==> src/rtl/irq_ctrl.sv <==
// Purpose : vectored interrupt controller, internal reload timer on line 0 plus external lines, fixed-priority nesting.
// Latency : an edge or timer tick sampled at edge N raises int_req after edge N; an ack at edge N+1 sets in_service.
// Backpr. : none; requests stay pending until acked or cleared through PEND, masking/GIE only hides them.
//
// Ports:
//   clk, reset          clock and synchronous active-high reset
//   irq_in[NUM_IRQ-2:0] external lines, bit i -> line i+1, rising edge latched as pending
//   int_ack, int_ret    control-unit pulses: take current request / return from interrupt
//   reg_we, reg_addr,   8-bit register window (MASK, RLD_LO, RLD_HI, CTRL, PEND, INSVC)
//   reg_wdata, reg_rdata
//   int_req, int_vec    request and jump vector for the winning candidate
//   int_active          at least one line in service
module irq_ctrl #(
    parameter int               NUM_IRQ    = 4,
    parameter int               TIMER_W    = 16,
    parameter int               VEC_W      = 10,
    parameter logic [VEC_W-1:0] VEC_BASE   = 10'h3C0,
    parameter int               VEC_STRIDE = 8
) (
    input  logic               clk,
    input  logic               reset,
    input  logic [NUM_IRQ-2:0] irq_in,
    input  logic               int_ack,
    input  logic               int_ret,
    input  logic               reg_we,
    input  logic [2:0]         reg_addr,
    input  logic [7:0]         reg_wdata,
    output logic [7:0]         reg_rdata,
    output logic               int_req,
    output logic [VEC_W-1:0]   int_vec,
    output logic               int_active
);

    // Index wide enough to hold NUM_IRQ itself, which encodes "no line in service".
    localparam int IDX_W = $clog2(NUM_IRQ + 1);

    // Reload is kept as a 16-bit window image; bits above TIMER_W never get set,
    // so they read back as zero.
    localparam logic [15:0] RLD_MASK = 16'((32'd1 << TIMER_W) - 32'd1);

    localparam logic [2:0] A_MASK   = 3'd0;
    localparam logic [2:0] A_RLD_LO = 3'd1;
    localparam logic [2:0] A_RLD_HI = 3'd2;
    localparam logic [2:0] A_CTRL   = 3'd3;
    localparam logic [2:0] A_PEND   = 3'd4;
    localparam logic [2:0] A_INSVC  = 3'd5;

    // ------------------------------------------------------------------
    // State
    // ------------------------------------------------------------------
    logic [NUM_IRQ-1:0] mask;
    logic [15:0]        rld;
    logic               ten;
    logic               gie;
    logic [NUM_IRQ-1:0] pending;
    logic [NUM_IRQ-1:0] in_service;
    logic [TIMER_W-1:0] counter;
    logic [NUM_IRQ-2:0] irq_prev;

    // ------------------------------------------------------------------
    // Register write decode
    // ------------------------------------------------------------------
    logic wr_mask;
    logic wr_rld_lo;
    logic wr_rld_hi;
    logic wr_ctrl;
    logic wr_pend;

    assign wr_mask   = reg_we && (reg_addr == A_MASK);
    assign wr_rld_lo = reg_we && (reg_addr == A_RLD_LO);
    assign wr_rld_hi = reg_we && (reg_addr == A_RLD_HI);
    assign wr_ctrl   = reg_we && (reg_addr == A_CTRL);
    assign wr_pend   = reg_we && (reg_addr == A_PEND);

    // ------------------------------------------------------------------
    // Timer
    // ------------------------------------------------------------------
    logic ten_rise;
    logic timer_tick;

    // Enabling the timer restarts a full period instead of resuming a stale count.
    assign ten_rise   = wr_ctrl && reg_wdata[0] && !ten;
    assign timer_tick = ten && (counter == '0);

    // ------------------------------------------------------------------
    // Arbitration
    // ------------------------------------------------------------------
    logic               cand_vld;
    logic [IDX_W-1:0]   cand_idx;
    logic [NUM_IRQ-1:0] cand_oh;
    logic [IDX_W-1:0]   lvl_idx;
    logic [NUM_IRQ-1:0] svc_low_oh;
    logic [NUM_IRQ-1:0] eligible;

    assign eligible = pending & mask;

    // Scanning from the top down lets the lowest set bit win the last assignment.
    always_comb begin
        cand_vld = 1'b0;
        cand_idx = '0;
        cand_oh  = '0;
        for (int i = NUM_IRQ - 1; i >= 0; i--) begin
            if (eligible[i]) begin
                cand_vld = 1'b1;
                cand_idx = IDX_W'(i);
                cand_oh  = NUM_IRQ'(1) << i;
            end
        end
    end

    always_comb begin
        lvl_idx    = IDX_W'(NUM_IRQ);
        svc_low_oh = '0;
        for (int i = NUM_IRQ - 1; i >= 0; i--) begin
            if (in_service[i]) begin
                lvl_idx    = IDX_W'(i);
                svc_low_oh = NUM_IRQ'(1) << i;
            end
        end
    end

    // Only a strictly higher priority (lower index) may pre-empt the running level.
    assign int_req = gie && cand_vld && (cand_idx < lvl_idx);

    logic [31:0] vec_sum;
    assign vec_sum = 32'(VEC_BASE) + 32'(cand_idx) * 32'(VEC_STRIDE);
    assign int_vec = cand_vld ? vec_sum[VEC_W-1:0] : '0;

    assign int_active = |in_service;

    // ------------------------------------------------------------------
    // Pending / in-service next-state terms
    // ------------------------------------------------------------------
    logic               ack_take;
    logic [NUM_IRQ-1:0] pend_set;
    logic [NUM_IRQ-1:0] pend_clr;
    logic [NUM_IRQ-1:0] svc_set;
    logic [NUM_IRQ-1:0] svc_clr;

    // An ack without a live request is dropped so it cannot mark a masked line.
    assign ack_take = int_ack && int_req;
    assign pend_set = {irq_in & ~irq_prev, timer_tick};
    assign pend_clr = (ack_take ? cand_oh : '0)
                    | (wr_pend  ? reg_wdata[NUM_IRQ-1:0] : '0);
    assign svc_set  = ack_take ? cand_oh : '0;
    assign svc_clr  = int_ret  ? svc_low_oh : '0;

    // ------------------------------------------------------------------
    // Sequential state
    // ------------------------------------------------------------------

    // Sampled through reset so a line held high across reset release is not an edge.
    always_ff @(posedge clk) begin
        irq_prev <= irq_in;
    end

    always_ff @(posedge clk) begin
        if (reset) begin
            mask       <= '0;
            rld        <= '0;
            ten        <= 1'b0;
            gie        <= 1'b0;
            pending    <= '0;
            in_service <= '0;
            counter    <= '0;
        end else begin
            // Set is applied after clear so a fresh edge survives a same-cycle clear.
            pending    <= (pending & ~pend_clr) | pend_set;
            in_service <= (in_service & ~svc_clr) | svc_set;

            if (ten_rise) begin
                counter <= rld[TIMER_W-1:0];
            end else if (ten) begin
                if (timer_tick) begin
                    counter <= rld[TIMER_W-1:0];
                end else begin
                    counter <= counter - TIMER_W'(1);
                end
            end

            if (wr_mask) begin
                mask <= reg_wdata[NUM_IRQ-1:0];
            end
            if (wr_rld_lo) begin
                rld[7:0] <= reg_wdata;
            end
            if (wr_rld_hi) begin
                rld[15:8] <= reg_wdata & RLD_MASK[15:8];
            end
            if (wr_ctrl) begin
                ten <= reg_wdata[0];
                gie <= reg_wdata[1];
            end
        end
    end

    // ------------------------------------------------------------------
    // Register read
    // ------------------------------------------------------------------
    always_comb begin
        reg_rdata = 8'h00;
        case (reg_addr)
            A_MASK:   reg_rdata = 8'(mask);
            A_RLD_LO: reg_rdata = rld[7:0];
            A_RLD_HI: reg_rdata = rld[15:8];
            A_CTRL:   reg_rdata = {6'b0, gie, ten};
            A_PEND:   reg_rdata = 8'(pending);
            A_INSVC:  reg_rdata = 8'(in_service);
            default:  reg_rdata = 8'h00;
        endcase
    end

endmodule

==> config.mk <==
export PLATFORM = ihp-sg13g2
export DESIGN_NAME = irq_ctrl
export DESIGN_NICKNAME = d
export VERILOG_FILES = /design/src/rtl/irq_ctrl.sv
export SDC_FILE = /design/constraint.sdc
export NUM_CORES = 1
export LEC_CHECK = 0
export BUFFER_PORTS_ARGS = -buffer_cell sg13g2_buf_2
export CORE_AREA = 25 25 175 178
export DETAILED_ROUTE_END_ITERATION = 7
export DIE_AREA = 0 0 200 203
export PLACE_DENSITY_LB_ADDON = 0.25
export SLEW_MARGIN = 20
export SYNTH_ARGS = -nofsm -noshare
export SYNTH_HDL_FRONTEND = slang
export SYNTH_SLANG_ARGS = --single-unit
==> constraint.sdc <==
create_clock -name clk -period 1.6 [get_ports clk]
set_input_delay 0.32 -clock clk [delete_from_list [all_inputs] [get_ports clk]]
set_output_delay 0.32 -clock clk [all_outputs]
set_load 0.01 [all_outputs]
==> results of run 1 <==
==> what timing repair did <==
item                       in CTS  in global routing
setup endpoints to repair       0                  1
setup buffers                   0                  0
gates resized for setup         0                  1
hold buffers                    0                  0
==> worst max-delay path by stage <==
stage	end	cells after the start	slack, ns	startpoint
2_1_floorplan	counter[13]	7	0.33	reg_addr[2]
3_3_place_gp	counter[2]	6	0.14	counter[7]
3_5_place_dp	mask[2]	7	0.12	reg_addr[0]
4_1_cts	int_req	6	0.06	in_service[0]
5_1_grt	int_req	6	0.002	mask[1]
6_report	int_req	6	0.09	mask[1]
==> per-layer routing <==
metal | part of all wire (%) | GRT usage (%)
Metal5 | 0 | 0
Metal4 | 2.5 | 0
Metal3 | 43 | 6.51
Metal2 | 55 | 10.3
==> worst max-delay path: cells and delay by family, from the launching register on <==
kind | cells | cell delay [ns]
buffers and inverters | 1 | 0.08
DFF | 1 | 0.23
and+or+nand+nor | 3 | 0.41
AOI/OAI and AO/OA | 2 | 0.29
==> cells in the mapped netlist, types with 2 or more instances <==
cell type  number
a221oi_1       10
nor2b_1         9
and3_1          2
inv_1          17
xnor2_1         2
nor2_1         24
nor4_2          2
nand2_1        50
nand3_1        13
nand4_1         6
nand3b_1        4
a21oi_1        30
or3_1           3
a22oi_1        19
or4_1           4
mux4_1          2
o21ai_1        28
mux2_1         11
or2_1           5
and2_1         11
nor4_1          3
a21o_1          4
nor3_1         11
nand2b_1        7
buf_1          22
dfrbpq_1       49
==> sequential cells by signal, summed over array words and instances (netlist names) <==
signal,flops
rld,16
mask,4
in_service,4
counter,16
pending,4
ten,1
irq_prev,3
gie,1
==> through the flow <==
step,setup slack (ns),cell area [sq um],power (uW),instances
after CTS,0.0552,6240,2730,454
final,0.0853,6240,2710,454
after global routing,0.00164,6240,2810,454
after detailed placement,0.123,5990,1950,438
after global placement,0.144,5990,1950,438
after floorplan,0.328,5700,1880,406
==> area by class of cell <==
cell class,instances,area [sq um],area share (%)
multi-input combinational,263,2650,42.4
clock inverter,7,38.1,0.610
inverter,17,92.5,1.48
timing repair buffer,56,470,7.53
sequential,49,2400,38.4
tie,53,385,6.16
clock buffer,9,212,3.40
==> cells by family after synthesis <==
kind of cell           synth area share (%)
AND/OR/NAND/NOR                        26.4
other                                 0.272
multiplexers                           5.18
AO/OA/AOI/OAI                          17.4
buffers and inverters                  5.18
flip-flops                             45.1
XOR/XNOR                              0.545
==> power breakdown <==
| group | switching [uW] | total [uW] | internal [uW] |
|---|---|---|---|
| Clock | 338 | 767 | 427 |
| Sequential | 20.4 | 1710 | 1690 |
| Combinational | 137 | 227 | 89.0 |
==> results.ini, run 1 <==
[job]
drv_cap = 0

[route]
wl_metal4_um = 302
wl_metal2_mm = 6.71
drc = 0
drt-initial-drc-count = 124
vias_per_cell = 6.13
postRouteWirelength_mm = 12.3
routedWlPerCell_um = 27.1
dr_total_vias = 2783
ant_nets = 0
metal3_length_mm = 5.28
firstDrtPassIters = 4

[place]
dp_hpwl_mm = 9.84
routabilityCongestion = 0.466
portBuffers = 34

[synthesis]
yosysTopAreaCellShare_pct = 45.1
yosysTopAreaCell = dfrbpq_1
yosys_warnings = 1
synth_cells = 355
ys.flop_type = dfrbpq_1
avgSynthCellArea_sq_um = 15.0
ys_types = 33
ys_seq_area_share_pct = 45.1
ys_top_cells_by_area = dfrbpq_1, nand2_1, a21oi_1
yosys_register_bits = 49
syn-cell-area_sq_mm = 0.00533

[clock_network]
worst_skew_pair.late_latency_ns = 0.18
clock_path_buffers = 2
tritoncts = built
htree_levels = 3
cts.sinks = 49
root_buffer = buf_8
numCtsBuffers = 9
clk_pin_slew_ns = 0.03

[floorplanning]
dieArea_sq_mm = 0.0406
core_region_area_sq_mm = 0.0226
die_w_um = 200
tap_cells = 0
die_h_um = 203
rows = 40
initial_core_util_pct = 23.6
num_io_pins = 39

[timing]
skew_ns = 0.00341
hold_viol_final = 0
setup_viol = 0
period_share_pct = 94.7
maxSlewViolCount = 0
grt_setup_unrepaired = no
whs_ns = 0.232
max_freq_mhz = 660
fin_crit_ns = 1.51
worst_slew_pin_slew_ns = 0.303
setup_tns_ns = 0
drv_fanout = 0
slew_headroom_pct = 87.9

[hold_path]
holdCritPathClass = in2reg
holdPathEnd = irq_prev[0]
min_from = irq_in[0]
hold_depth = 1

[power_and_ir_drop]
power_leakage_uw = 1.03
irDropWorstVdd_uv = 6590
powerDensity_mw_per_mm2 = 433

[grt]
grt_remaining_overflow = 0
grtUsageTotal_pct = 4.11
grt_max_degree = 9
grt_pass1_vias = 2790
grt_first_pass_wirelength_mm = 18.8
antenna_found_initial = 0

[setup_path]
critical_path_required_ns = 1.28
reg2reg_from = counter[7]
arrival_ns = 1.19
max_stage_delay_ns = 0.23
worst_setup_path_end_kind = output port
crit_fanout = 5
ff2ff_path_depth = 6
r2r-end = counter[2]
worstSetupPathType = reg2out
startpoint_type = register
r2r_slack_ns = 0.12
crit_slowest_cell = dfrbpq_1
crit_chain = a22oi_1, or2_1, a22oi_1, or2_1, and2_1, buf_2

[cells_and_area]
n_fill_cell = 1572
layout_common_cells = nand2_1, dfrbpq_1, tiehi
num_antenna_cells = 0
area_delta_synth_final_pct = 17.2
nNetsFinal = 468
final_core_util_pct = 27.7
layout_commonest_cell = nand2_1
drive_gt1_share_pct = 10.8

[status]
status = completed

(Power assumes the default switching activity.)
==> inputs of run 2 (changes only) <==
--- a/config.mk
+++ b/config.mk
@@ -6,10 +6,11 @@
 export NUM_CORES = 1
 export LEC_CHECK = 0
 export BUFFER_PORTS_ARGS = -buffer_cell sg13g2_buf_2
-export CORE_AREA = 25 25 175 178
+export CORE_AREA = 25 25 184 171
 export DETAILED_ROUTE_END_ITERATION = 7
-export DIE_AREA = 0 0 200 203
+export DIE_AREA = 0 0 209 196
 export PLACE_DENSITY_LB_ADDON = 0.25
+export RECOVER_POWER = 100
 export SLEW_MARGIN = 20
 export SYNTH_ARGS = -nofsm -noshare
 export SYNTH_HDL_FRONTEND = slang
==> results.ini, run 2 (synthesis results as in run 1) <==
[status]
status = completed

[timing]
fin_crit_ns = 1.49  ; -0.0240 ns
drv_fanout = 0  ; unchanged
worst_slew_pin_slew_ns = 0.314  ; +0.0117 ns
setup_viol = 0  ; unchanged
setup_tns_ns = 0  ; unchanged
period_share_pct = 93.2  ; -1.5 points
skew_ns = 0.00559  ; +0.00218 ns
maxSlewViolCount = 0  ; unchanged
grt_setup_unrepaired = no
slew_headroom_pct = 87.5  ; -0.47 points
hold_viol_final = 0  ; unchanged
whs_ns = 0.236  ; +0.00466 ns
max_freq_mhz = 671  ; +1.6%

[cells_and_area]
drive_gt1_share_pct = 7.63  ; -3.2 points
nNetsFinal = 473  ; +1.1%
layout_commonest_cell = nand2_1
layout_common_cells = nand2_1, dfrbpq_1, tiehi
area_delta_synth_final_pct = 17.7
reg.largest.list = counter: 16 flops, rld: 16 flops
num_antenna_cells = 0  ; unchanged

[clock_network]
numCtsBuffers = 9  ; unchanged
cts_setup_buffers = 0  ; unchanged
root_buffer = buf_8
htree_levels = 3  ; unchanged
cts_resized = 0  ; unchanged
worst_skew_pair.late_latency_ns = 0.18  ; about the same
cts.sinks = 49  ; unchanged
tritoncts = built
clk_pin_slew_ns = 0.03  ; about the same
cts_hold_buf = 0  ; unchanged
clock_path_buffers = 2  ; unchanged

[floorplanning]
num_io_pins = 39  ; unchanged
rows = 38  ; -5.0%
core_region_area_sq_mm = 0.0228  ; +0.80%
dieArea_sq_mm = 0.0410  ; +0.90%
tap_cells = 0  ; unchanged
initial_core_util_pct = 23.4  ; -0.19 points
die_h_um = 196  ; -3.4%
die_w_um = 209  ; +4.5%

[route]
metal3_length_mm = 5.45  ; +3.2%
dr_total_vias = 2746  ; -1.3%
highest_layer = Metal4
drc = 0  ; unchanged
postRouteWirelength_mm = 12.2  ; -1.1%
firstDrtPassIters = 4  ; unchanged
drt-initial-drc-count = 125  ; +0.81%
vias_per_cell = 5.98  ; -2.4%
ant_nets = 0  ; unchanged
wl_metal2_mm = 6.57  ; -2.1%
routedWlPerCell_um = 26.5  ; -2.2%
wl_metal4_um = 141  ; -53%

[job]
drv_cap = 0  ; unchanged

[grt]
grt_max_degree = 9  ; unchanged
grt_pass1_vias = 2816  ; +0.93%
grtUsageTotal_pct = 3.96  ; -0.15 points
grt_remaining_overflow = 0  ; unchanged
grt_first_pass_wirelength_mm = 19.0  ; +1.2%
antenna_found_initial = 0  ; unchanged

[power_and_ir_drop]
irDropWorstVdd_uv = 5020  ; -24%
powerDensity_mw_per_mm2 = 433  ; -0.21%
power_leakage_uw = 1.04  ; +0.64%

[place]
portBuffers = 34  ; unchanged
routabilityCongestion = 0.465  ; -0.26%
dp_hpwl_mm = 9.80  ; -0.41%

[setup_path]
crit_fanout = 8  ; +3
critical_path_required_ns = 1.28  ; about the same
startpoint_type = input port
worst_setup_path_end_kind = output port
arrival_ns = 1.17  ; -0.02 ns
worstSetupPathType = in2out

[hold_path]
holdCritPathClass = in2reg

[run 2: cell types whose count changed in the layout (fill, tap and decap cells not counted)]
cell / change
nor4_1: -2
buf_1: +21
nor4_2: +2
buf_2: -16
[run 2: critical path, cell delays in order]
cell     delay [ns]
buf_1          0.10
buf_1          0.18
nor2b_1        0.27
a22oi_1        0.11
nor2_1         0.08
buf_1          0.11
[run 2: layout make-up]
cell class,count,area [sq um]
timing repair buffer,61,477
tie,53,385
fill,1613,16500
clock buffer,9,212
sequential,49,2400
inverter,17,92.5
clock inverter,7,38.1
multi-input combinational,263,2670
[run 2: per-stage QoR]
| step | cells | instance area, sq um | power, uW | worst slack, ns | util [%] |
|---|---|---|---|---|---|
| finish | 459 | 6270 | 2710 | 0.109 | 27.6 |
| global route | 459 | 6270 | 2810 | 0.0178 | 27.6 |
| CTS | 459 | 6280 | 2730 | 0.0459 | 27.6 |
| detailed placement | 443 | 6030 | 1960 | 0.145 | 26.5 |
| global placement | 443 | 6030 | 1960 | 0.150 | 26.5 |
| floorplan | 406 | 5700 | 1880 | 0.328 | - |
[run 2: final timing paths]
path | startpoint | to | slack (ns) | cells after the start
setup reg to reg | counter[0] | pending[0] | 0.17 | 5
setup / recovery | reg_addr[0] | reg_rdata[7] | 0.11 | 6
hold / removal | irq_in[0] | irq_prev[0] | 0.24 | 1
hold reg to reg | rld[6] | rld[6] | 0.32 | 2
[run 2: report_power, final]
part / switching (uW) / internal, uW / total (uW)
Clock: 343 / 428 / 772
Sequential: 20.7 / 1690 / 1710
Combinational: 139 / 89.8 / 228
Total: 502 / 2210 / 2710
[run 2: metal layers]
metal / up-vias / GRT usage [%]
Metal1: 1442 / -
Metal2: 1268 / 9.73
Metal3: 36 / 6.45
Metal4: 0 / 0
Metal5: - / 0
==> inputs of run 3 (changes only) <==
--- a/config.mk
+++ b/config.mk
@@ -5,10 +5,11 @@
 export SDC_FILE = /design/constraint.sdc
 export NUM_CORES = 1
 export LEC_CHECK = 0
+export ABC_AREA = 1
 export BUFFER_PORTS_ARGS = -buffer_cell sg13g2_buf_2
-export CORE_AREA = 25 25 184 171
+export CORE_AREA = 25 25 179 167
 export DETAILED_ROUTE_END_ITERATION = 7
-export DIE_AREA = 0 0 209 196
+export DIE_AREA = 0 0 204 192
 export PLACE_DENSITY_LB_ADDON = 0.25
 export RECOVER_POWER = 100
 export SLEW_MARGIN = 20
==> results.ini, run 3 <==
[route]
postRouteWirelength_mm = 11.1  ; -8.5%
dr_total_vias = 2576  ; -6.2%
vias_per_cell = 5.41  ; -9.5%
routedWlPerCell_um = 23.4  ; -12%
ant_nets = 0  ; unchanged
drt-initial-drc-count = 163  ; +30%
firstDrtPassIters = 4  ; unchanged
drc = 0  ; unchanged

[synthesis]
yosysTopAreaCellShare_pct = 47.9  ; +2.9 points
synthTopCellsByCount = a21oi_1, dfrbpq_1, o21ai_1
avgSynthCellArea_sq_um = 14.2  ; -5.7%
ys_types = 27  ; -18%
ys_top_cells_by_area = dfrbpq_1, a21oi_1, o21ai_1
synth_cells = 354  ; -0.28%
syn-cell-area_sq_mm = 0.00501  ; -6.0%
ys_seq_area_share_pct = 47.9  ; +2.9 points
yosys_warnings = 1  ; unchanged
yosysTopAreaCell = dfrbpq_1
yosysMostFrequentCell = a21oi_1
yosys_register_bits = 49  ; unchanged
ys.flop_type = dfrbpq_1

[power_and_ir_drop]
total_power_uw = 2770  ; +2.2%
irDropWorstVdd_uv = 7820  ; +56%
power_leakage_uw = 0.969  ; -6.9%
powerDensity_mw_per_mm2 = 449  ; +3.8%

[cells_and_area]
num_antenna_cells = 0  ; unchanged
post-route-cell-area_sq_mm = 0.00617  ; -1.6%
reg.largest.list = counter: 16 flops, rld: 16 flops
nNetsFinal = 490  ; +3.6%
layout_commonest_cell = a21oi_1
area_delta_synth_final_pct = 23.2
drive_gt1_share_pct = 13.7  ; +6.0 points
layout_common_cells = a21oi_1, inv_1, o21ai_1, tiehi, buf_1

[setup_path]
worst_setup_path_end_kind = register
r2r-end = counter[8]
ff2ff_path_depth = 11  ; +6
startpoint_type = register
r2r_slack_ns = 0.04  ; -0.13 ns
reg2reg_from = counter[0]
arrival_ns = 1.61  ; +0.44 ns
worstSetupPathType = reg2reg
startpoint = counter[0]
critical_path_required_ns = 1.66  ; +0.38 ns
crit_fanout = 6  ; -2

[clock_network]
root_buffer = buf_8
clock_path_buffers = 2  ; unchanged
cts.sinks = 49  ; unchanged
cts_hold_buf = 0  ; unchanged
worst_skew_pair.late_latency_ns = 0.18  ; about the same
htree_levels = 3  ; unchanged
tritoncts = built
clk_pin_slew_ns = 0.03  ; about the same
numCtsBuffers = 9  ; unchanged

[hold_path]
min_from = irq_in[1]
holdPathEnd = irq_prev[1]
hold_depth = 1  ; unchanged
holdCritPathClass = in2reg

[grt]
grtUsageTotal_pct = 3.94  ; -0.017 points
grt_first_pass_wirelength_mm = 17.4  ; -8.5%
antenna_found_initial = 0  ; unchanged
grt_remaining_overflow = 0  ; unchanged
grt_pass1_vias = 2664  ; -5.4%
grt_max_degree = 9  ; unchanged

[timing]
slew_headroom_pct = 88.5  ; +1.1 points
setup_viol = 0  ; unchanged
whs_ns = 0.236  ; -0.000452 ns
worst_slew_pin_slew_ns = 0.288  ; -0.0265 ns
drv_fanout = 0  ; unchanged
max_freq_mhz = 643  ; -4.2%
skew_ns = 0.00357  ; -0.00202 ns
grt_setup_unrepaired = yes
setup_tns_ns = 0  ; unchanged
hold_viol_final = 0  ; unchanged
period_share_pct = 97.2  ; +4.1 points
maxSlewViolCount = 0  ; unchanged
fin_crit_ns = 1.56  ; +0.0651 ns

[place]
dp_hpwl_mm = 8.89  ; -9.3%
routabilityCongestion = 0.507  ; +9.0%
dpl_cell_area_sq_mm = 0.00580  ; -3.8%
portBuffers = 34  ; unchanged

[floorplanning]
num_io_pins = 39  ; unchanged
rows = 37  ; -2.6%
die_h_um = 192  ; -2.0%
dieArea_sq_mm = 0.0392  ; -4.4%
core_region_area_sq_mm = 0.0214  ; -5.9%
die_w_um = 204  ; -2.4%
initial_core_util_pct = 23.4  ; about the same
tap_cells = 0  ; unchanged

[status]
status = completed

[job]
drv_cap = 0  ; unchanged

[run 3: final cells by class]
cell class	instances	area, sq um
multi-input combinational	236	2220
tie	53	385
timing repair buffer	73	640
clock inverter	7	38.1
fill	1489	15200
sequential	49	2400
inverter	49	272
clock buffer	9	212
[run 3: cells by family (layout without fill, tap and decap cells)]
| kind of cell | Yosys count | after routing | synth area share [%] |
|---|---|---|---|
| AO/OA/AOI/OAI | 126 | 126 | 23.5 |
| AND/OR/NAND/NOR | 102 | 102 | 17.5 |
| buffers and inverters | 67 | 138 | 8.55 |
| flip-flops | 49 | 49 | 47.9 |
| XOR/XNOR | 8 | 8 | 2.32 |
| other | 2 | 53 | 0.290 |
[run 3: per-layer routing]
| metal | GRT usage (%) | routed length (um) | vias up |
|---|---|---|---|
| Metal5 | 0 | 0 | - |
| Metal4 | 0 | 258 | 0 |
| Metal3 | 7.04 | 5510 | 38 |
| Metal2 | 8.91 | 5360 | 1145 |
| Metal1 | - | - | 1393 |
[run 3: repair_timing]
action / 4_1_cts / 5_1_grt
endpoints found under the hold margin: 0 / 0
resized for setup: 0 / 19
endpoints found under the setup margin: 0 / 15
setup buffers: 0 / 11
[run 3: worst max-delay path, cell delays in order (launching register included)]
cell and delay (ns):
dfrbpq_2 0.20, nor2_2 0.09, nand4_1 0.18, nor3_2 0.13, nand3_1 0.13, nor3_2 0.12, nand3_1 0.14, nand2_2 0.06
nand2_2 0.08, buf_2 0.13, a21oi_1 0.10, a21oi_2 0.07
[run 3: worst max path at each step]
stage | endpoint | slack (ns) | cells after the start
final | counter[8] | 0.04 | 11
after global routing | counter[14] | -0.12 | 11
after CTS | counter[2] | 0.07 | 11
after detailed placement | counter[2] | 0.08 | 11
after global placement | counter[2] | 0.12 | 11
after floorplan | counter[8] | -0.03 | 12
[run 3: power breakdown]
| group | internal, uW | switching (uW) |
|---|---|---|
| registers | 1710 | 24.0 |
| logic | 111 | 163 |
| clock network | 428 | 336 |
[run 3: stage by stage]
stage               cells  setup slack, ns  utilization (%)
finish                476           0.0442             28.8
global route          476           -0.122             28.8
CTS                   466           0.0684             28.2
detailed placement    450           0.0781             27.1
global placement      450            0.124             27.1
floorplan             405          -0.0339                -
